## src/rtl/issue_queue_if.sv

```systemverilog
`default_nettype none
// ============================================================================
// Module      : issue_queue_if
// Description : Bundle of all fetch, register-bank, CDB, reservation-station
//               and status signals of the in-order issue queue.
// Revision    : 1.0 - initial release
// ============================================================================
interface issue_queue_if #(
    parameter int DEPTH  = 4,
    parameter int DATA_W = 32,
    parameter int TAG_W  = 5,
    parameter int REG_W  = 5,
    parameter int OP_W   = 5,
    parameter int CNT_W  = 16
);
    // fetch side
    logic                       in_fetch_valid;
    logic                       out_fetch_next;
    logic [OP_W-1:0]            in_operator_type;
    logic [REG_W-1:0]           in_reg_1;
    logic [REG_W-1:0]           in_reg_2;
    logic [REG_W-1:0]           in_reg_3;
    // register bank read/rename
    logic [REG_W-1:0]           out_reg_1;
    logic [REG_W-1:0]           out_reg_2;
    logic [DATA_W-1:0]          in_val_1;
    logic [DATA_W-1:0]          in_val_2;
    logic [TAG_W-1:0]           in_tag_1;
    logic [TAG_W-1:0]           in_tag_2;
    logic                       out_bank_enable;
    logic [REG_W-1:0]           out_bank_reg;
    logic [TAG_W-1:0]           out_bank_tag;
    // common data bus
    logic                       in_CDB_broadcast;
    logic [TAG_W-1:0]           in_CDB_tag;
    logic [DATA_W-1:0]          in_CDB_val;
    // reservation station
    logic                       out_rs_enable;
    logic                       in_rs_ready;
    logic [TAG_W-1:0]           in_rs_tag;
    logic [OP_W-1:0]            out_operator_type;
    logic [DATA_W-1:0]          out_val_1;
    logic [DATA_W-1:0]          out_val_2;
    logic [TAG_W-1:0]           out_tag_1;
    logic [TAG_W-1:0]           out_tag_2;
    // control / status
    logic                       in_flush;
    logic [$clog2(DEPTH):0]     out_count;
    logic [CNT_W-1:0]           out_issue_count;

    // environment side (fetch, bank, CDB, RS)
    modport master (
        output in_fetch_valid, in_operator_type, in_reg_1, in_reg_2, in_reg_3,
        output in_val_1, in_val_2, in_tag_1, in_tag_2,
        output in_CDB_broadcast, in_CDB_tag, in_CDB_val,
        output in_rs_ready, in_rs_tag, in_flush,
        input  out_fetch_next, out_reg_1, out_reg_2,
        input  out_bank_enable, out_bank_reg, out_bank_tag,
        input  out_rs_enable, out_operator_type, out_val_1, out_val_2,
        input  out_tag_1, out_tag_2, out_count, out_issue_count
    );

    // issue queue side
    modport slave (
        input  in_fetch_valid, in_operator_type, in_reg_1, in_reg_2, in_reg_3,
        input  in_val_1, in_val_2, in_tag_1, in_tag_2,
        input  in_CDB_broadcast, in_CDB_tag, in_CDB_val,
        input  in_rs_ready, in_rs_tag, in_flush,
        output out_fetch_next, out_reg_1, out_reg_2,
        output out_bank_enable, out_bank_reg, out_bank_tag,
        output out_rs_enable, out_operator_type, out_val_1, out_val_2,
        output out_tag_1, out_tag_2, out_count, out_issue_count
    );
endinterface
`default_nettype wire

```

## src/rtl/issue_queue.sv

```systemverilog
`default_nettype none
// ============================================================================
// Module      : issue_queue
// Description : In-order instruction issue queue. Holds decoded instructions
//               in a circular buffer, reads head operands from the register
//               bank, forwards a same-cycle CDB result, and renames the head
//               destination to the accepting reservation-station tag.
// Revision    : 1.0 - initial release
// ============================================================================
module issue_queue #(
    parameter int DEPTH  = 4,
    parameter int DATA_W = 32,
    parameter int TAG_W  = 5,
    parameter int REG_W  = 5,
    parameter int OP_W   = 5,
    parameter int CNT_W  = 16
) (
    input  logic          clk,
    input  logic          rst_n,
    issue_queue_if.slave  bus
);
    localparam int c_ptr_w = $clog2(DEPTH);
    localparam int c_occ_w = c_ptr_w + 1;
    // all-ones tag: operand value is present, no producer pending
    localparam logic [TAG_W-1:0] INVALID_TAG = '1;

    // entry storage; operands are fetched from the bank at the head instead
    logic [OP_W-1:0]   op_q   [DEPTH];
    logic [REG_W-1:0]  reg1_q [DEPTH];
    logic [REG_W-1:0]  reg2_q [DEPTH];
    logic [REG_W-1:0]  reg3_q [DEPTH];

    logic [c_ptr_w-1:0] head_q, head_d;
    logic [c_ptr_w-1:0] tail_q, tail_d;
    logic [c_occ_w-1:0] count_q, count_d;
    logic [CNT_W-1:0]   issue_cnt_q, issue_cnt_d;

    logic w_full;
    logic w_ready;
    logic w_enq;
    logic w_valid;
    logic w_fire;
    logic w_fwd1;
    logic w_fwd2;

    // a full queue never accepts, even if the head issues this cycle
    assign w_full  = (count_q == c_occ_w'(DEPTH));
    assign w_ready = rst_n & ~bus.in_flush & ~w_full;
    assign w_enq   = bus.in_fetch_valid & w_ready;
    // rst_n gates the offer so a mid-operation reset silences it immediately
    assign w_valid = rst_n & ~bus.in_flush & (count_q != '0);
    assign w_fire  = w_valid & bus.in_rs_ready;

    // a waiting operand picks up a CDB result whose tag it is waiting for
    assign w_fwd1 = bus.in_CDB_broadcast & (bus.in_CDB_tag != INVALID_TAG) &
                    (bus.in_tag_1 != INVALID_TAG) & (bus.in_tag_1 == bus.in_CDB_tag);
    assign w_fwd2 = bus.in_CDB_broadcast & (bus.in_CDB_tag != INVALID_TAG) &
                    (bus.in_tag_2 != INVALID_TAG) & (bus.in_tag_2 == bus.in_CDB_tag);

    assign bus.out_fetch_next    = w_ready;
    assign bus.out_rs_enable     = w_valid;
    assign bus.out_reg_1         = reg1_q[head_q];
    assign bus.out_reg_2         = reg2_q[head_q];
    assign bus.out_operator_type = op_q[head_q];
    assign bus.out_val_1         = w_fwd1 ? bus.in_CDB_val : bus.in_val_1;
    assign bus.out_tag_1         = w_fwd1 ? INVALID_TAG    : bus.in_tag_1;
    assign bus.out_val_2         = w_fwd2 ? bus.in_CDB_val : bus.in_val_2;
    assign bus.out_tag_2         = w_fwd2 ? INVALID_TAG    : bus.in_tag_2;
    // rename lands in the bank at the same edge the head pops, so the
    // head itself still sees the old mapping and its successor the new one
    assign bus.out_bank_enable   = w_fire;
    assign bus.out_bank_reg      = reg3_q[head_q];
    assign bus.out_bank_tag      = bus.in_rs_tag;
    assign bus.out_count         = count_q;
    assign bus.out_issue_count   = issue_cnt_q;

    // pointer, occupancy and issue-counter next state
    always_comb begin
        head_d      = head_q;
        tail_d      = tail_q;
        count_d     = count_q;
        issue_cnt_d = issue_cnt_q;
        if (bus.in_flush) begin
            head_d  = '0;
            tail_d  = '0;
            count_d = '0;
        end else begin
            if (w_enq) begin
                tail_d = tail_q + 1'b1;
            end
            if (w_fire) begin
                head_d      = head_q + 1'b1;
                issue_cnt_d = issue_cnt_q + 1'b1;
            end
            case ({w_enq, w_fire})
                2'b10:   count_d = count_q + 1'b1;
                2'b01:   count_d = count_q - 1'b1;
                default: count_d = count_q;
            endcase
        end
    end

    // control state register with synchronous active-low reset
    always_ff @(posedge clk) begin
        if (!rst_n) begin
            head_q      <= '0;
            tail_q      <= '0;
            count_q     <= '0;
            issue_cnt_q <= '0;
        end else begin
            head_q      <= head_d;
            tail_q      <= tail_d;
            count_q     <= count_d;
            issue_cnt_q <= issue_cnt_d;
        end
    end

    // entry write at the tail; contents need no reset
    always_ff @(posedge clk) begin
        if (w_enq) begin
            op_q[tail_q]   <= bus.in_operator_type;
            reg1_q[tail_q] <= bus.in_reg_1;
            reg2_q[tail_q] <= bus.in_reg_2;
            reg3_q[tail_q] <= bus.in_reg_3;
        end
    end
endmodule
`default_nettype wire

```

## src/flat_wrapper.sv

```systemverilog
// flat-port wrapper written by rule: the top's interface ports become plain ports
module issue_queue_flat 
#(
    parameter int DEPTH  = 4,
    parameter int DATA_W = 32,
    parameter int TAG_W  = 5,
    parameter int REG_W  = 5,
    parameter int OP_W   = 5,
    parameter int CNT_W  = 16
)
  (clk, rst_n, bus_in_fetch_valid, bus_in_operator_type, bus_in_reg_1, bus_in_reg_2, bus_in_reg_3, bus_in_val_1, bus_in_val_2, bus_in_tag_1, bus_in_tag_2, bus_in_CDB_broadcast, bus_in_CDB_tag, bus_in_CDB_val, bus_in_rs_ready, bus_in_rs_tag, bus_in_flush, bus_out_fetch_next, bus_out_reg_1, bus_out_reg_2, bus_out_bank_enable, bus_out_bank_reg, bus_out_bank_tag, bus_out_rs_enable, bus_out_operator_type, bus_out_val_1, bus_out_val_2, bus_out_tag_1, bus_out_tag_2, bus_out_count, bus_out_issue_count);
  issue_queue_if #(.DEPTH(DEPTH), .DATA_W(DATA_W), .TAG_W(TAG_W), .REG_W(REG_W), .OP_W(OP_W), .CNT_W(CNT_W)) bus_i ();
  input  logic clk;
  input  logic rst_n;
  input wire logic [$bits(bus_i.in_fetch_valid)-1:0] bus_in_fetch_valid;
  input wire logic [$bits(bus_i.in_operator_type)-1:0] bus_in_operator_type;
  input wire logic [$bits(bus_i.in_reg_1)-1:0] bus_in_reg_1;
  input wire logic [$bits(bus_i.in_reg_2)-1:0] bus_in_reg_2;
  input wire logic [$bits(bus_i.in_reg_3)-1:0] bus_in_reg_3;
  input wire logic [$bits(bus_i.in_val_1)-1:0] bus_in_val_1;
  input wire logic [$bits(bus_i.in_val_2)-1:0] bus_in_val_2;
  input wire logic [$bits(bus_i.in_tag_1)-1:0] bus_in_tag_1;
  input wire logic [$bits(bus_i.in_tag_2)-1:0] bus_in_tag_2;
  input wire logic [$bits(bus_i.in_CDB_broadcast)-1:0] bus_in_CDB_broadcast;
  input wire logic [$bits(bus_i.in_CDB_tag)-1:0] bus_in_CDB_tag;
  input wire logic [$bits(bus_i.in_CDB_val)-1:0] bus_in_CDB_val;
  input wire logic [$bits(bus_i.in_rs_ready)-1:0] bus_in_rs_ready;
  input wire logic [$bits(bus_i.in_rs_tag)-1:0] bus_in_rs_tag;
  input wire logic [$bits(bus_i.in_flush)-1:0] bus_in_flush;
  output wire logic [$bits(bus_i.out_fetch_next)-1:0] bus_out_fetch_next;
  output wire logic [$bits(bus_i.out_reg_1)-1:0] bus_out_reg_1;
  output wire logic [$bits(bus_i.out_reg_2)-1:0] bus_out_reg_2;
  output wire logic [$bits(bus_i.out_bank_enable)-1:0] bus_out_bank_enable;
  output wire logic [$bits(bus_i.out_bank_reg)-1:0] bus_out_bank_reg;
  output wire logic [$bits(bus_i.out_bank_tag)-1:0] bus_out_bank_tag;
  output wire logic [$bits(bus_i.out_rs_enable)-1:0] bus_out_rs_enable;
  output wire logic [$bits(bus_i.out_operator_type)-1:0] bus_out_operator_type;
  output wire logic [$bits(bus_i.out_val_1)-1:0] bus_out_val_1;
  output wire logic [$bits(bus_i.out_val_2)-1:0] bus_out_val_2;
  output wire logic [$bits(bus_i.out_tag_1)-1:0] bus_out_tag_1;
  output wire logic [$bits(bus_i.out_tag_2)-1:0] bus_out_tag_2;
  output wire logic [$bits(bus_i.out_count)-1:0] bus_out_count;
  output wire logic [$bits(bus_i.out_issue_count)-1:0] bus_out_issue_count;
  assign bus_i.in_fetch_valid = bus_in_fetch_valid;
  assign bus_i.in_operator_type = bus_in_operator_type;
  assign bus_i.in_reg_1 = bus_in_reg_1;
  assign bus_i.in_reg_2 = bus_in_reg_2;
  assign bus_i.in_reg_3 = bus_in_reg_3;
  assign bus_i.in_val_1 = bus_in_val_1;
  assign bus_i.in_val_2 = bus_in_val_2;
  assign bus_i.in_tag_1 = bus_in_tag_1;
  assign bus_i.in_tag_2 = bus_in_tag_2;
  assign bus_i.in_CDB_broadcast = bus_in_CDB_broadcast;
  assign bus_i.in_CDB_tag = bus_in_CDB_tag;
  assign bus_i.in_CDB_val = bus_in_CDB_val;
  assign bus_i.in_rs_ready = bus_in_rs_ready;
  assign bus_i.in_rs_tag = bus_in_rs_tag;
  assign bus_i.in_flush = bus_in_flush;
  assign bus_out_fetch_next = bus_i.out_fetch_next;
  assign bus_out_reg_1 = bus_i.out_reg_1;
  assign bus_out_reg_2 = bus_i.out_reg_2;
  assign bus_out_bank_enable = bus_i.out_bank_enable;
  assign bus_out_bank_reg = bus_i.out_bank_reg;
  assign bus_out_bank_tag = bus_i.out_bank_tag;
  assign bus_out_rs_enable = bus_i.out_rs_enable;
  assign bus_out_operator_type = bus_i.out_operator_type;
  assign bus_out_val_1 = bus_i.out_val_1;
  assign bus_out_val_2 = bus_i.out_val_2;
  assign bus_out_tag_1 = bus_i.out_tag_1;
  assign bus_out_tag_2 = bus_i.out_tag_2;
  assign bus_out_count = bus_i.out_count;
  assign bus_out_issue_count = bus_i.out_issue_count;
  issue_queue #(.DEPTH(DEPTH), .DATA_W(DATA_W), .TAG_W(TAG_W), .REG_W(REG_W), .OP_W(OP_W), .CNT_W(CNT_W)) u_core (.clk(clk), .rst_n(rst_n), .bus(bus_i));
endmodule
```

## config.mk

```make
export PLATFORM = asap7
export DESIGN_NAME = issue_queue_flat
export DESIGN_NICKNAME = d
export VERILOG_FILES = /design/src/rtl/issue_queue_if.sv /design/src/rtl/issue_queue.sv /design/src/flat_wrapper.sv
export SDC_FILE = /design/constraint.sdc
export NUM_CORES = 1
export LEC_CHECK = 0
export BUFFER_PORTS_ARGS = -buffer_cell BUFx2_ASAP7_75t_R
export CORE_UTILIZATION = 45
export CORNER = BC
export CTS_BUF_LIST = BUFx4_ASAP7_75t_R
export DETAILED_ROUTE_END_ITERATION = 8
export GPL_TIMING_DRIVEN = 0
export PLACE_DENSITY = 0.75
export SLEW_MARGIN = 20
export SYNTH_ARGS = -nofsm -noshare
export SYNTH_HDL_FRONTEND = slang
export SYNTH_SLANG_ARGS = --single-unit
```

## constraint.sdc

```tcl
# times in ps, capacitances in fF
create_clock -name clk -period 550 [get_ports clk]
set_input_delay 110 -clock clk [delete_from_list [all_inputs] [get_ports clk]]
set_output_delay 110 -clock clk [all_outputs]
set_load 1 [all_outputs]
```

## asap7_excerpts/config.mk

```make
# Some lines of asap7/config.mk
# The design's config.mk overrides what is set with ?=.
export DONT_USE_CELLS          = *x1p*_ASAP7* *xp*_ASAP7*
export DONT_USE_CELLS          += SDF* ICG*
export IO_PLACER_H             ?= M4
export IO_PLACER_V             ?= M5
export PLACE_DENSITY ?= 0.60
export MIN_ROUTING_LAYER       ?= M2
export MIN_CLK_ROUTING_LAYER   ?= M4
export MAX_ROUTING_LAYER       ?= M7
```

## asap7_excerpts/tech.lef

```lef
# Some lines of asap7/lef/asap7_tech_1x_201209.lef
LAYER M1
  TYPE ROUTING ;
  DIRECTION VERTICAL ;
  PITCH 0.036 ;
  WIDTH 0.018 ;
END M1
LAYER M2
  TYPE ROUTING ;
  DIRECTION HORIZONTAL ;
  WIDTH 0.018 ;
  PITCH 0.045 0.036 ;
END M2
LAYER M3
  TYPE ROUTING ;
  DIRECTION VERTICAL ;
  PITCH 0.036 ;
  WIDTH 0.018 ;
END M3
LAYER M4
  TYPE ROUTING ;
  DIRECTION HORIZONTAL ;
  PITCH 0.048 ;
  WIDTH 0.024 ;
END M4
LAYER M5
  TYPE ROUTING ;
  DIRECTION VERTICAL ;
  PITCH 0.048 ;
  WIDTH 0.024 ;
END M5
LAYER M6
  TYPE ROUTING ;
  DIRECTION HORIZONTAL ;
  PITCH 0.064 ;
  WIDTH 0.032 ;
END M6
LAYER M7
  TYPE ROUTING ;
  DIRECTION VERTICAL ;
  PITCH 0.064 ;
  WIDTH 0.032 ;
  TYPE ROUTING ;
  DIRECTION VERTICAL ;
END M7
# Some lines of asap7/lef/asap7sc7p5t_28_R_1x_220121a.lef
SITE asap7sc7p5t
  CLASS CORE ;
  SIZE 0.054 BY 0.270 ;
END asap7sc7p5t
```

## asap7_excerpts/setRC.tcl

```tcl
# Some lines of asap7/setRC.tcl
# Resistance in kohm and capacitance in fF, per um of wire. Final timing uses extracted values instead.
set_layer_rc -layer M2 -resistance 4.62311E-02 -capacitance 1.84542E-01
set_layer_rc -layer M3 -resistance 3.63251E-02 -capacitance 1.53955E-01
set_layer_rc -layer M4 -resistance 2.03083E-02 -capacitance 1.89434E-01
set_layer_rc -layer M5 -resistance 1.93005E-02 -capacitance 1.71593E-01
set_layer_rc -layer M6 -resistance 1.18619E-02 -capacitance 1.76146E-01
set_layer_rc -layer M7 -resistance 1.25311E-02 -capacitance 1.47030E-01
set_wire_rc -signal -resistance 3.23151E-02 -capacitance 1.73323E-01
set_wire_rc -clock -resistance 5.13971E-02 -capacitance 1.44549E-01
```

## asap7_excerpts/cells.lib

```liberty
/* An excerpt, not the whole library; the values are those that the flow read. It holds, for a
   selection of cell families, the type with the most instances after synthesis of the first run. It
   also covers part of the worst setup path after synthesis of the first run. Some of that path's
   arcs have their delay table, in full. Units and nominal conditions, the same in each file, are
   given once. Everything else is left out. */
/* asap7/lib/NLDM/asap7sc7p5t_AO_RVT_FF_nldm_211120.lib.gz */
library (asap7sc7p5t_AO_RVT_FF_nldm_211120) {
  delay_model : table_lookup;
  capacitive_load_unit (1,ff);
  leakage_power_unit : "1pW";
  time_unit : "1ps";
  voltage_unit : "1V";
  nom_temperature : 0;
  nom_voltage : 0.77;
  operating_conditions (PVT_0P77V_0C) {
    process : 1;
    temperature : 0;
    voltage : 0.77;
  }
  cell (AO21x1_ASAP7_75t_R) {
    area : 0.08748;
    leakage_power () {
      value : 82.0151;
    }
    pin (Y) {
      direction : output;
      function : "(A1 * A2) + (B)";
      max_capacitance : 46.08;
    }
    pin (A1) {
      direction : input;
      capacitance : 0.620008;
    }
    pin (A2) {
      direction : input;
      capacitance : 0.634173;
    }
    pin (B) {
      direction : input;
      capacitance : 0.634463;
    }
  }
}
/* asap7/lib/NLDM/asap7sc7p5t_INVBUF_RVT_FF_nldm_220122.lib.gz */
library (asap7sc7p5t_INVBUF_RVT_FF_nldm_211120) {
  lu_table_template (delay_template_7x7_x1) {
    variable_1 : input_net_transition;
    variable_2 : total_output_net_capacitance;
  }
  cell (BUFx2_ASAP7_75t_R) {
    area : 0.0729;
    pin (Y) {
      direction : output;
      function : "A";
      max_capacitance : 92.16;
      timing () {
        related_pin : "A";
        timing_sense : positive_unate;
        timing_type : combinational;
        cell_rise (delay_template_7x7_x1) {
          index_1 ("5, 10, 20, 40, 80, 160, 320");
          index_2 ("1.44, 2.88, 5.76, 11.52, 23.04, 46.08, 92.16");
          values ( \
            "12.833, 15.1458, 19.2469, 27.0069, 42.2618, 72.6543, 133.354", \
            "14.375, 16.6819, 20.7855, 28.5441, 43.7948, 74.1835, 134.892", \
            "17.1077, 19.4002, 23.4934, 31.2509, 46.5124, 76.8973, 137.61", \
            "20.8177, 23.184, 27.2907, 35.1222, 50.3904, 80.7705, 141.482", \
            "25.6039, 28.1015, 32.3042, 40.0777, 55.4388, 85.8452, 146.558", \
            "31.6728, 34.398, 38.8072, 46.5747, 61.8341, 92.0182, 152.527", \
            "38.4882, 41.6179, 46.4592, 54.3858, 69.8277, 100.137, 160.306" \
          );
        }
      }
    }
    pin (A) {
      direction : input;
      capacitance : 0.577042;
    }
  }
}
/* asap7/lib/NLDM/asap7sc7p5t_SIMPLE_RVT_FF_nldm_211120.lib.gz */
library (asap7sc7p5t_SIMPLE_RVT_FF_nldm_250407) {
  lu_table_template (delay_template_7x7) {
    variable_1 : input_net_transition;
    variable_2 : total_output_net_capacitance;
  }
  cell (AND2x2_ASAP7_75t_R) {
    area : 0.08748;
    cell_leakage_power : 91.3895;
    leakage_power () {
      value : 91.3895;
    }
    pin (Y) {
      direction : output;
      function : "(A * B)";
      max_capacitance : 92.16;
      timing () {
        related_pin : "B";
        timing_sense : positive_unate;
        timing_type : combinational;
        cell_rise (delay_template_7x7) {
          index_1 ("5, 10, 20, 40, 80, 160, 320");
          index_2 ("1.44, 2.88, 5.76, 11.52, 23.04, 46.08, 92.16");
          values ( \
            "14.5526, 17.064, 21.3821, 29.3052, 44.6323, 75.0805, 135.871", \
            "16.0074, 18.5079, 22.8394, 30.7643, 46.0984, 76.553, 137.348", \
            "18.674, 21.1732, 25.5252, 33.439, 48.7714, 79.2408, 140.036", \
            "22.2, 24.7497, 29.1523, 37.1895, 52.5519, 83.0027, 143.811", \
            "26.787, 29.3834, 33.8191, 41.8233, 57.2419, 87.7866, 148.593", \
            "32.2677, 35.0826, 39.6322, 47.6557, 62.9111, 93.4601, 154.605", \
            "38.3376, 41.5458, 46.4652, 54.6509, 69.957, 100.328, 161.188" \
          );
        }
      }
    }
    pin (A) {
      direction : input;
      capacitance : 0.565527;
    }
    pin (B) {
      direction : input;
      capacitance : 0.577011;
    }
  }
  cell (NOR2x1_ASAP7_75t_R) {
    area : 0.08748;
    cell_leakage_power : 45.8729;
    leakage_power () {
      value : 45.8729;
    }
    pin (Y) {
      direction : output;
      function : "(!A * !B)";
      max_capacitance : 46.08;
    }
    pin (A) {
      direction : input;
      capacitance : 1.08944;
    }
    pin (B) {
      direction : input;
      capacitance : 1.10419;
    }
  }
  cell (XNOR2x2_ASAP7_75t_R) {
    area : 0.16038;
    pin (Y) {
      direction : output;
      function : "(A * B) + (!A * !B)";
      max_capacitance : 92.16;
      timing () {
        related_pin : "A";
        timing_sense : non_unate;
        timing_type : combinational;
        cell_rise (delay_template_7x7) {
          index_1 ("5, 10, 20, 40, 80, 160, 320");
          index_2 ("1.44, 2.88, 5.76, 11.52, 23.04, 46.08, 92.16");
          values ( \
            "20.7353, 23.0027, 27.0735, 34.8093, 50.057, 80.4482, 141.163", \
            "21.8907, 24.1635, 28.2302, 35.9698, 51.2082, 81.6053, 142.325", \
            "23.9129, 26.1828, 30.26, 37.9975, 53.2424, 83.6396, 144.36", \
            "26.8231, 29.0927, 33.1683, 40.911, 56.1569, 86.5518, 147.274", \
            "31.0096, 33.2846, 37.3655, 45.1078, 60.3724, 90.7595, 151.457", \
            "37.1066, 39.3993, 43.4907, 51.2607, 66.5124, 96.9251, 157.647", \
            "45.9423, 48.2674, 52.3752, 60.1464, 75.4276, 105.762, 166.506" \
          );
        }
      }
    }
    pin (A) {
      direction : input;
      capacitance : 1.08224;
    }
    pin (B) {
      direction : input;
      capacitance : 1.01434;
    }
  }
}
/* asap7/lib/NLDM/asap7sc7p5t_SEQ_RVT_FF_nldm_220123.lib */
library (asap7sc7p5t_SEQ_RVT_FF_nldm_220123) {
  cell (DFFHQNx1_ASAP7_75t_R) {
    area : 0.2916;
    leakage_power () {
      value : 150.698;
    }
    pin (QN) {
      direction : output;
      function : "IQN";
      max_capacitance : 46.08;
    }
    pin (CLK) {
      direction : input;
      capacitance : 0.52201;
    }
    pin (D) {
      direction : input;
      capacitance : 0.62135;
    }
    ff (IQN,IQNN) {
      clocked_on : "CLK";
      next_state : "!D";
    }
  }
}
```

== After elaboration in Yosys (flattened, before gate mapping) ==
Memories as Yosys holds them, arrays and structs flattened. A register that Yosys moved wholly into a read port is not among the register bits.
Index checks and enable logic that the tools add are counted.

* $add $sub $neg: 5
* Equality and inequality tests: 8
* Reduce and logical (&&, ||, !) cells: 4
* Muxes and demuxes: 15
* Bitwise logic cells: 13

{| class="wikitable"
|+ Operators by type and width
! operator !! count
|-
| $mux W32 || 2
|-
| $add A16 B1 Y16 const B || 1
|-
| $mux W2 || 8
|-
| $ne A5 B5 Y1 const B || 3
|-
| $and A1 B1 Y1 || 10
|-
| $eq A5 B5 Y1 || 2
|-
| $mux W5 || 2
|-
| $pmux W3 S2 || 1
|-
| $add A2 B1 Y2 const B || 2
|-
| $add A3 B1 Y3 const B || 1
|-
| $eq A3 B3 Y1 const B || 1
|-
| $not A1 Y1 || 3
|-
| $reduce_bool A3 Y1 || 1
|-
| $sub A3 B1 Y3 const B || 1
|-
| $eq A2 B1 Y1 const B || 1
|-
| $eq A2 B2 Y1 const B || 1
|-
| $mux W1 || 2
|-
| $reduce_and A2 Y1 || 1
|-
| $reduce_bool A2 Y1 || 1
|-
| $reduce_or A2 Y1 || 1
|}

* Input bits: 142
* Register bits after elaboration: 23
* RAM bits: 80
* Logic and storage cells: 53
* Memories: 4
* Output and inout port bits: 121

{| class="wikitable"
|+ Memories
! name !! words !! bits a word !! rd ports !! clocked after Yosys merged registers in !! write ports !! RTL line !! text
|-
| u_core.op_q || 4 || 5 || 1 || 1 || 1 || issue_queue.sv:28 || <nowiki>logic [OP_W-1:0] op_q [DEPTH];</nowiki>
|-
| u_core.reg1_q || 4 || 5 || 1 || 1 || 1 || issue_queue.sv:29 || <nowiki>logic [REG_W-1:0] reg1_q [DEPTH];</nowiki>
|-
| u_core.reg2_q || 4 || 5 || 1 || 1 || 1 || issue_queue.sv:30 || <nowiki>logic [REG_W-1:0] reg2_q [DEPTH];</nowiki>
|-
| u_core.reg3_q || 4 || 5 || 1 || 1 || 1 || issue_queue.sv:31 || <nowiki>logic [REG_W-1:0] reg3_q [DEPTH];</nowiki>
|}

== Depth between registers and ports, before layout ==
Gate-level depths: netlist of the first run.

* Word-level depth: 6
* Depth in mapped cells: 8

== Worst setup path after synthesis of the first run ==
Ideal clock, no wire load.

* Path type: input-to-output
* Start point: input port bus_in_tag_1[2]
* End point: output port bus_out_val_1[10]
* Data required time: 440.0 ps
* Stages: 6
* Arrival time: 244.7 ps
* Path buffers: 1
* Slack: 195.3 ps
* Cell sequence: XNOR2x2 -> AND4x1 -> AND4x1 -> BUFx2 -> AND2x2 -> AO21x1

* Longest elaborated chain between the ends: 4
* Elaborated cells on any way between the ends: 5

{| class="wikitable"
|+ Ends and longest elaborated chain
! element !! RTL line !! text
|-
| start: declaration || flat_wrapper.sv:22 || <nowiki>input wire logic [$bits(bus_i.in_tag_1)-1:0] bus_in_tag_1;</nowiki>
|-
| $ne A5 B5 Y1 || issue_queue.sv:56 || <nowiki>(bus.in_tag_1 != INVALID_TAG) & (bus.in_tag_1 == bus.in_CDB_tag);</nowiki>
|-
| $and A1 B1 Y1 || issue_queue.sv:55 || <nowiki>assign w_fwd1 = bus.in_CDB_broadcast & (bus.in_CDB_tag != INVALID_TAG) &</nowiki>
|-
| $and A1 B1 Y1 * || issue_queue.sv:56 ||
|-
| $mux W32 * || issue_queue.sv:65 || <nowiki>assign bus.out_val_1 = w_fwd1 ? bus.in_CDB_val : bus.in_val_1;</nowiki>
|-
| end: declaration || flat_wrapper.sv:38 || <nowiki>output wire logic [$bits(bus_i.out_val_1)-1:0] bus_out_val_1;</nowiki>
|}

Every way passes the cells marked *; elsewhere a longest branch is shown, timed or not.

== Final worst setup path of the first run ==
* Start point: input port bus_in_CDB_tag[3]
* End point: output port bus_out_val_1[19]

* Longest elaborated chain between the ends: 5
* Elaborated cells on any way between the ends: 6

{| class="wikitable"
|+ Ends and longest elaborated chain
! element !! RTL line !! text
|-
| start: declaration || flat_wrapper.sv:25 || <nowiki>input wire logic [$bits(bus_i.in_CDB_tag)-1:0] bus_in_CDB_tag;</nowiki>
|-
| $ne A5 B5 Y1 || issue_queue.sv:55 ||
|-
| $and A1 B1 Y1 (2 in a row) || issue_queue.sv:55 ||
|-
| $and A1 B1 Y1 * || issue_queue.sv:56 ||
|-
| $mux W32 * || issue_queue.sv:65 ||
|}

Marked as above.

== Cells and area after synthesis of the first run, for the excerpt's cell types ==
{| class="wikitable"
|+ Cells by type
! library cell !! count !! total area (um2)
|-
| AO21x1 || 170 || 14.872
|-
| DFFHQNx1 || 105 || 30.618
|-
| NOR2x1 || 82 || 7.173
|-
| AND2x2 || 77 || 6.736
|-
| BUFx2 || 46 || 3.353
|-
| XNOR2x2 || 8 || 1.283
|-
| types not in the excerpt (24) || 253 || 22.016
|-
| total || 741 || 86.051
|}

== Worst setup path after synthesis of the first run, arc by arc ==
Ideal clock, no wire load.

* Path type: input-to-output
* Input arrival: 110.0 ps

{| class="wikitable"
|+ Arc by arc
! library cell !! pins !! transitions !! slew at the input (ps) !! fanout !! load capacitance (fF) !! cell delay (ps) !! arrival at the output (ps)
|-
| XNOR2x2 || A->Y || fall->rise || 0.0 || 1 || 0.63 || 18.3 || 128.3
|-
| AND4x1 || D->Y || rise->rise || 6.6 || 2 || 1.28 || 24.0 || 152.3
|-
| AND4x1 || D->Y || rise->rise || 13.7 || 9 || 5.19 || 37.0 || 189.2
|-
| BUFx2 || A->Y || rise->rise || 36.1 || 10 || 5.76 || 26.5 || 215.8
|-
| AND2x2 || B->Y || rise->rise || 20.6 || 1 || 0.63 || 17.4 || 233.2
|-
| AO21x1 || B->Y || rise->rise || 6.4 || 1 || 1.00 || 11.6 || 244.7
|}

* Arrival time: 244.7 ps
* Data required time: 440.0 ps
* Slack: 195.3 ps

==> out/results.txt, run 1 <==
Initial Util: 46.29%
Tot Pwr: 0.6524 mW
CP delay by family, top: simple AND/OR/NAND/NOR gates
Min-delay src: u_core.reg3_q[3][4]
Number of global-route vias before repair: 7184
Total grt overflow: 0
Reg2Reg Setup Slack: 336 ps
CP max FO: 10
Worst VDD drop: 0.002105 V
Syn_nets: 883
Final net count: 1150
Final period util: 74.60%
WL M2: 820 um
M3 Routed Length: 924 um
Area Growth Syn to Fin: 27.53%
Most frequent cells in the layout: BUFx2, AO21x1, DFFHQNx1
H-tree levels: 3
Crit path DAT: 300 ps
Post-synthesis adder-cell area fraction: 0%
Outcome: completed
Slowest CP cell: AND4x1
Synthesized instance count: 741
Drt total wl: 2260 um
DR DRC count: 0
Synth area leader: DFFHQNx1
# rows: 50
Cts bufs inserted: 9
DR WL M4: 315 um
MaxCap Viol Count: 0
Final Hold Viols: 0
First-pass GRT wire length: 3475 um
RePlAce Congestion: 0.5841
PostCTS Resize Cnt: 0
Synth top area share: 35.58%
Drt first pass iters: 4
Final Util: 59.04%
Most used DFF post-synth: DFFHQNx1
Chip height: 15.83 um
Worst slew pin tran: 51.79 ps
Compound-gate portion of the synthesized area: 24.50%
Register bit total from synthesis: 105
Net Sw Frac: 28.01%
Fillers: 1090
Post-synth cell types: 30
Detail Route Antenna Nets: 0
Vias: 7329
Share of cells above drive strength 1: 47.58%
Worst Path Buf+Inv: 3
Reg2reg end: u_core.bus.out_issue_count[6]
Crit path time final: 410.3 ps
Setup TNS: 0 ps
Clock Root Buffer: BUFx4
Leakage: 70.68 nW
Clock slew at reported path FFs: 23 ps
Core region area: 185.9 um2
Hpwl dp: 1802 um
Critical R2R Launch: u_core.bus.out_count[2]
CTS tree: done
Die area: 250.5 um2
CP most frequent cell: BUFx2
GRT Overall Usage: 10.88%
Initial DRC Count: 143
Clock Tree Buf Depth: 2
Synth Cell Area: 86.05 um2
Die width: 15.83 um
CP required: 440 ps
CP startpoint kind: input pin
# setup viols final: 0
Async SR Flop Fraction: 0%
Synth area leaders: DFFHQNx1, AO21x1, NOR2x1
Fraction of the mapped netlist area in simple logic gates: 28.28%
N_diodes: 0
CTS sink cnt: 105
Clk pwr share: 23.2%
Largest family of logic cells by synthesized area: simple AND/OR/NAND/NOR gates
Hold crit path type: reg2reg
Post-CTS setup buffer count: 0
CP Capture Type: output pin
Seq pwr share: 52.3%
Slew Limit Fails: 0
Mean routed wirelength per cell: 2.031 um
Post-synthesis sequential area ratio: 35.58%
Most common cell after layout, fill and taps aside: BUFx2
Port Buffer Count: 256
Hold-fix buffers at CTS: 0
Critical Path Max Stage Delay: 42 ps
P_int: 0.4696 mW
Worst reg-to-reg path cell count: 6
Worst-Skew Late Latency: 50 ps
Pwr/cell area: 5945 mW/mm2
Ports: 263
RSZ-0062 raised after global routing: false
Combinational Power Share: 24.5%
Critical path class: in2out
Hold path cells: 2
Post-Syn Area per Cell: 0.1161 um2
CP Cell Sequence: BUFx2 -> XNOR2x2 -> AND4x1 -> AND4x1 -> BUFx2 -> AND2x2 -> AO21x1 -> BUFx2
Sw Pwr: 0.1827 mW
Rel. slew slack: 83.82%
Top sig layer: M5
WHS Endpoint: u_core.reg3_q[3][4]
Layout Skew: 4.262 ps
YS warnings: 1
Largest net degree at the start of global routing: 19
Via density: 6.585
Xor/xnor share of the synthesized area: 3.016%
Fmax: 2437 MHz
worst max-delay path by stage:
stage | cells after the start | to | startpoint | slack [ps]
finish | 8 | bus_out_val_1[19] | bus_in_CDB_tag[3] | 140
global route | 8 | bus_out_val_1[19] | bus_in_CDB_tag[3] | 134
CTS | 8 | bus_out_val_1[19] | bus_in_CDB_tag[3] | 142
detailed placement | 8 | bus_out_val_1[19] | bus_in_CDB_tag[3] | 142
global placement | 8 | bus_out_val_1[19] | bus_in_CDB_tag[3] | 141
floorplan | 6 | bus_out_val_1[10] | bus_in_tag_1[2] | 195
final cells by class:
cell class	count	area, um2	share of cell area (%)
clock inverters	7	1.196	1.089
repair buffers	256	18.66	17.01
multi-input cells	510	48.01	43.75
well taps	100	2.916	2.657
flip-flops and latches	105	30.62	27.90
plain buffers	55	4.316	3.932
inverters	71	3.106	2.830
clock buffers	9	0.9185	0.8370
per-stage QoR:
step | instance area, um2 | setup slack (ps) | hold slack, ps | cells
CTS | 109.7 | 141.9 | 45.48 | 1113
detailed placement | 107.6 | 142.1 | 44.76 | 1097
floorplan | 86.05 | 195.3 | 43.65 | 741
global placement | 107.6 | 140.7 | 44.77 | 1097
finish | 109.7 | 139.7 | 45.41 | 1113
global route | 109.7 | 134.3 | 46.49 | 1113
flip-flops by register name (all words and copies together), names as in the netlist, named ones only:
name and cells:
u_core.reg3_q 20, u_core.reg2_q 20, u_core.bus.out_issue_count 16, u_core.reg1_q 20, u_core.bus.out_count 3, u_core.tail_q 2
u_core.head_q 2, u_core.op_q 20
cells in the mapped netlist (all sizes together) (2+ instances only):
cell    count
AND2       77
AND3       16
AND4        7
AO21      170
AOI21       2
BUF        55
DFFHQN    105
INV        71
NAND2      51
NOR2       82
OA21       20
OA211      21
OAI21       8
OR2        13
OR3         9
OR4         7
OR5         6
XNOR2      10
XOR2        6
layer usage:
metal | up-vias | GRT usage (%)
M1 | 2951 | -
M2 | 3659 | 24.17
M3 | 528 | 19.41
M4 | 191 | 6.010
M5 | 0 | 4.114
M6 | 0 | 0
M7 | - | 0
logic make-up after synthesis:
| logic type | after synthesis |
|---|---|
| xor+xnor | 16 |
| compound gates | 224 |
| simple gates | 270 |
| flops | 105 |
| buf+inv | 126 |
power groups by stage:
| stage | logic (mW) | registers [mW] | clock network [mW] |
|---|---|---|---|
| floorplan | 0.0976 | 0.352 | 0 |
| global placement | 0.159 | 0.353 | 0 |
| detailed placement | 0.160 | 0.353 | 0 |
| CTS | 0.160 | 0.341 | 0.154 |
| global route | 0.167 | 0.343 | 0.161 |
| finish | 0.160 | 0.341 | 0.152 |
worst min-delay path, delay by kind of cell, from the launching register on:
| family | cells | cell delay (ps) |
|---|---|---|
| AOI/OAI and AO/OA | 1 | 11 |
| DFF | 1 | 41 |
| and+or+nand+nor | 1 | 7 |
No activity file was read; power rests on OpenSTA's default activity.
==> run 2: changes to the inputs <==
PLACE_DENSITY = 0.77   (was 0.75)
clock period = 340 ps   (was 550 ps; I/O delays follow)
==> out/results.txt, run 2 (synthesis results as in run 1) <==
Hold-fix buffers at CTS: 0
# rows: 50
Vias: 7390
Final Hold Viols: 0
DR WL M4: 314 um
Worst-Skew Late Latency: 51 ps
RSZ-0062 raised after global routing: false
Worst Path Buf+Inv: 3
Port Buffer Count: 256
# setup viols final: 0
PostCTS Resize Cnt: 0
DR DRC count: 0
M3 Routed Length: 944 um
CP startpoint kind: input pin
Die width: 15.83 um
Most frequent cells in the layout: BUFx2, AO21x1, DFFHQNx1
CP most frequent cell: BUFx2
RePlAce Congestion: 0.5762
CTS sink cnt: 105
CP Cell Sequence: BUFx2 -> XNOR2x2 -> AND4x1 -> AND4x1 -> BUFx2 -> AND2x2 -> AO21x1 -> BUFx2
Worst slew pin tran: 49.38 ps
CP Capture Type: output pin
N_diodes: 0
Place WS: 24.24 ps
Post-CTS setup buffer count: 0
Number of global-route vias before repair: 7040
GRT Overall Usage: 10.95%
CP delay by family, top: simple AND/OR/NAND/NOR gates
Share of cells above drive strength 1: 47.58%
CP required: 272 ps
CTS tree: done
Outcome: completed
Total grt overflow: 0
Detail Route Antenna Nets: 0
Hold crit path type: in2reg
Rel. slew slack: 84.57%
Clock Root Buffer: BUFx4
Layout Skew: 3.475 ps
Critical path class: in2out
Cts bufs inserted: 9
Chip height: 15.83 um
CP max FO: 10
Mean routed wirelength per cell: 2.072 um
H-tree levels: 3
Via density: 6.640
Leakage: 70.72 nW
Drt total wl: 2306 um
Crit path DAT: 249 ps
Final period util: 93.31%
Drt first pass iters: 4
Pwr/cell area: 9695 mW/mm2
Area Growth Syn to Fin: 27.40%
Largest net degree at the start of global routing: 19
Core region area: 185.9 um2
Fillers: 1048
Initial Util: 46.29%
Fmax: 3152 MHz
Slew Limit Fails: 0
Critical Path Max Stage Delay: 41 ps
WL M2: 834 um
First-pass GRT wire length: 3484 um
Crit path time final: 317.3 ps
Initial DRC Count: 120
MaxCap Viol Count: 0
Most common cell after layout, fill and taps aside: BUFx2
Slowest CP cell: AND4x1
Hpwl dp: 1819 um
Final worst slack: 22.74 ps
Worst VDD drop: 0.003800 V
Die area: 250.5 um2
Clock slew at reported path FFs: 24 ps
Tot Pwr: 1.063 mW
Final net count: 1150
Setup TNS: 0 ps
Ports: 263
Clock Tree Buf Depth: 2
-- run 2: cell type report --
type	count	area [um2]	share of cell area (%)
sequential	105	30.62	27.93
clock buffer	9	0.9185	0.8379
timing repair buffer	256	18.66	17.02
inverter	71	3.106	2.833
clock inverter	7	1.079	0.9842
buffer	55	4.316	3.937
tap	100	2.916	2.660
multi-input combinational	510	48.01	43.80
-- run 2: per-layer routing --
metal	GRT usage, %	vias up	part of all wire (%)
M1	-	2953	-
M2	24.11	3689	36
M3	19.62	540	41
M4	5.915	206	14
M5	4.395	2	9.2
M6	0	0	0
M7	0	-	0
-- run 2: path summary, 6_finish.rpt --
path	startpoint	to	slack [ps]	cells past startpoint
setup / recovery	bus_in_CDB_tag[2]	bus_out_val_1[20]	23	8
hold / removal	bus_in_reg_2[1]	u_core.reg2_q[2][1]	31	2
setup reg to reg	u_core.bus.out_count[0]	u_core.bus.out_issue_count[6]	124	7
hold reg to reg	u_core.head_q[0]	register	45	2
-- run 2: worst register-to-register path: cells and delay by family, from the launching register on --
family | cells | stage delay (ps)
simple gates | 4 | 121
flops | 1 | 40
buf+inv | 2 | 36
compound gates | 1 | 13
-- run 2: through the flow --
| step | hold WS, ps | cell area [um2] | std cells | utilization, % |
|---|---|---|---|---|
| final | 30.85 | 109.6 | 1113 | 58.97 |
| after global routing | 28.39 | 109.6 | 1113 | 58.97 |
| after CTS | 30.53 | 109.6 | 1113 | 58.97 |
| after detailed placement | 44.83 | 107.6 | 1097 | 57.90 |
| after global placement | 44.77 | 107.6 | 1097 | 57.90 |
| after floorplan | 43.65 | 86.05 | 741 | - |
-- run 2: report_power, final --
part           switching, mW  leakage, nW  internal, mW  total (mW)
sequential            0.0300         15.1         0.522       0.552
combinational         0.0989         54.5         0.160       0.259
clock                  0.172         1.18        0.0793       0.252
total                  0.301         70.7         0.761        1.06
==> run 3: changes to the inputs <==
CORE_UTILIZATION = 47   (was 45)
PLACE_DENSITY = 0.8   (was 0.77)
==> out/results.txt, run 3 (synthesis results as in run 1) <==
Fmax: 3147 MHz
CP startpoint kind: input pin
Clock Root Buffer: BUFx4
Worst-Skew Late Latency: 50 ps
CTS tree: done
Share of cells above drive strength 1: 47.58%
Port Buffer Count: 256
Hpwl dp: 1722 um
Hold crit path type: in2reg
# rows: 49
Crit path DAT: 250 ps
Detail Route Antenna Nets: 0
Hold-fix buffers at CTS: 0
Most common cell after layout, fill and taps aside: BUFx2
Drt total wl: 2167 um
Final net count: 1150
Layout Skew: 3.428 ps
Outcome: completed
Final period util: 93.46%
CP max FO: 10
Die area: 241.2 um2
Area Growth Syn to Fin: 26.81%
CTS sink cnt: 105
Rel. slew slack: 84.41%
Largest net degree at the start of global routing: 18
Critical path class: in2out
Most frequent cells in the layout: BUFx2, AO21x1, DFFHQNx1
First-pass GRT wire length: 3396 um
Via density: 6.624
MaxCap Viol Count: 0
Clock Tree Buf Depth: 2
Initial DRC Count: 108
RePlAce Congestion: 0.5674
# setup viols final: 0
Vias: 7359
Number of global-route vias before repair: 7055
Leakage: 70.69 nW
Cts bufs inserted: 9
Core region area: 178.6 um2
Clock slew at reported path FFs: 23 ps
PostCTS Resize Cnt: 0
Die width: 15.53 um
N_diodes: 0
Pwr/cell area: 9673 mW/mm2
CP required: 272 ps
Ports: 263
Initial Util: 48.18%
Setup TNS: 0 ps
Mean routed wirelength per cell: 1.950 um
Crit path time final: 317.8 ps
RSZ-0062 raised after global routing: false
Final Hold Viols: 0
Worst slew pin tran: 49.89 ps
H-tree levels: 3
Tot Pwr: 1.055 mW
Post-CTS setup buffer count: 0
GRT Overall Usage: 10.81%
Slew Limit Fails: 0
CP Capture Type: output pin
DR DRC count: 0
Worst VDD drop: 0.003115 V
Total grt overflow: 0
Chip height: 15.53 um
Drt first pass iters: 3
run 3: cell types whose count changed in the layout (fill, tap and decap cells not counted), sizes merged:
cell / delta
CKINVDC: -2
INV: +1
BUF: +1
run 3: stage by stage:
step | hold WS (ps) | utilization, % | worst slack, ps | area [um2] | instances
3_3_place_gp | 44.79 | 60.23 | 23.93 | 107.6 | 1095
4_1_cts | 31.48 | 61.09 | 22.86 | 109.1 | 1111
6_report | 32.37 | 61.09 | 22.23 | 109.1 | 1111
5_1_grt | 29.44 | 61.09 | 15.73 | 109.1 | 1111
2_1_floorplan | 43.65 | - | 69.26 | 86.05 | 741
3_5_place_dp | 44.83 | 60.23 | 22.92 | 107.6 | 1095
run 3: critical path, cell delays in order:
cell and delay (ps):
BUFx2 16, XNOR2x2 23, AND4x1 23, AND4x1 41, BUFx2 32, AND2x2 19, AO21x1 11, BUFx2 13
run 3: power by group:
part / switching (mW) / internal, mW / total [mW]
registers: 0.0300 / 0.522 / 0.552
logic: 0.0970 / 0.160 / 0.257
clock network: 0.164 / 0.0821 / 0.246
run 3: layer usage:
layer | vias up | wire length (um) | global-route usage [%]
M1 | 2952 | - | -
M7 | - | 0 | 0
M5 | 2 | 190 | 4.619
M2 | 3667 | 748 | 22.69
M3 | 538 | 931 | 20.48
M4 | 198 | 296 | 5.399
M6 | 2 | 0 | 0
run 3: cell type report:
cell class	instances	area (um2)
inverters	71	3.106
repair buffers	256	18.66
clock inverters	6	0.5249
plain buffers	55	4.316
well taps	98	2.858
flip-flops and latches	105	30.62
clock buffers	10	1.021
multi-input cells	510	48.01
fillers	1038	69.49
run 3: path summary, 6_finish.rpt:
kind | to | slack [ps] | depth (start not counted) | start
setup / recovery | bus_out_val_1[19] | 22 | 8 | bus_in_CDB_tag[3]
hold / removal | u_core.op_q[2][4] | 32 | 2 | bus_in_operator_type[4]
setup reg to reg | u_core.bus.out_issue_count[6] | 123 | 7 | u_core.bus.out_count[0]
hold reg to reg | u_core.reg2_q[3][1] | 46 | 2 | u_core.reg2_q[3][1]
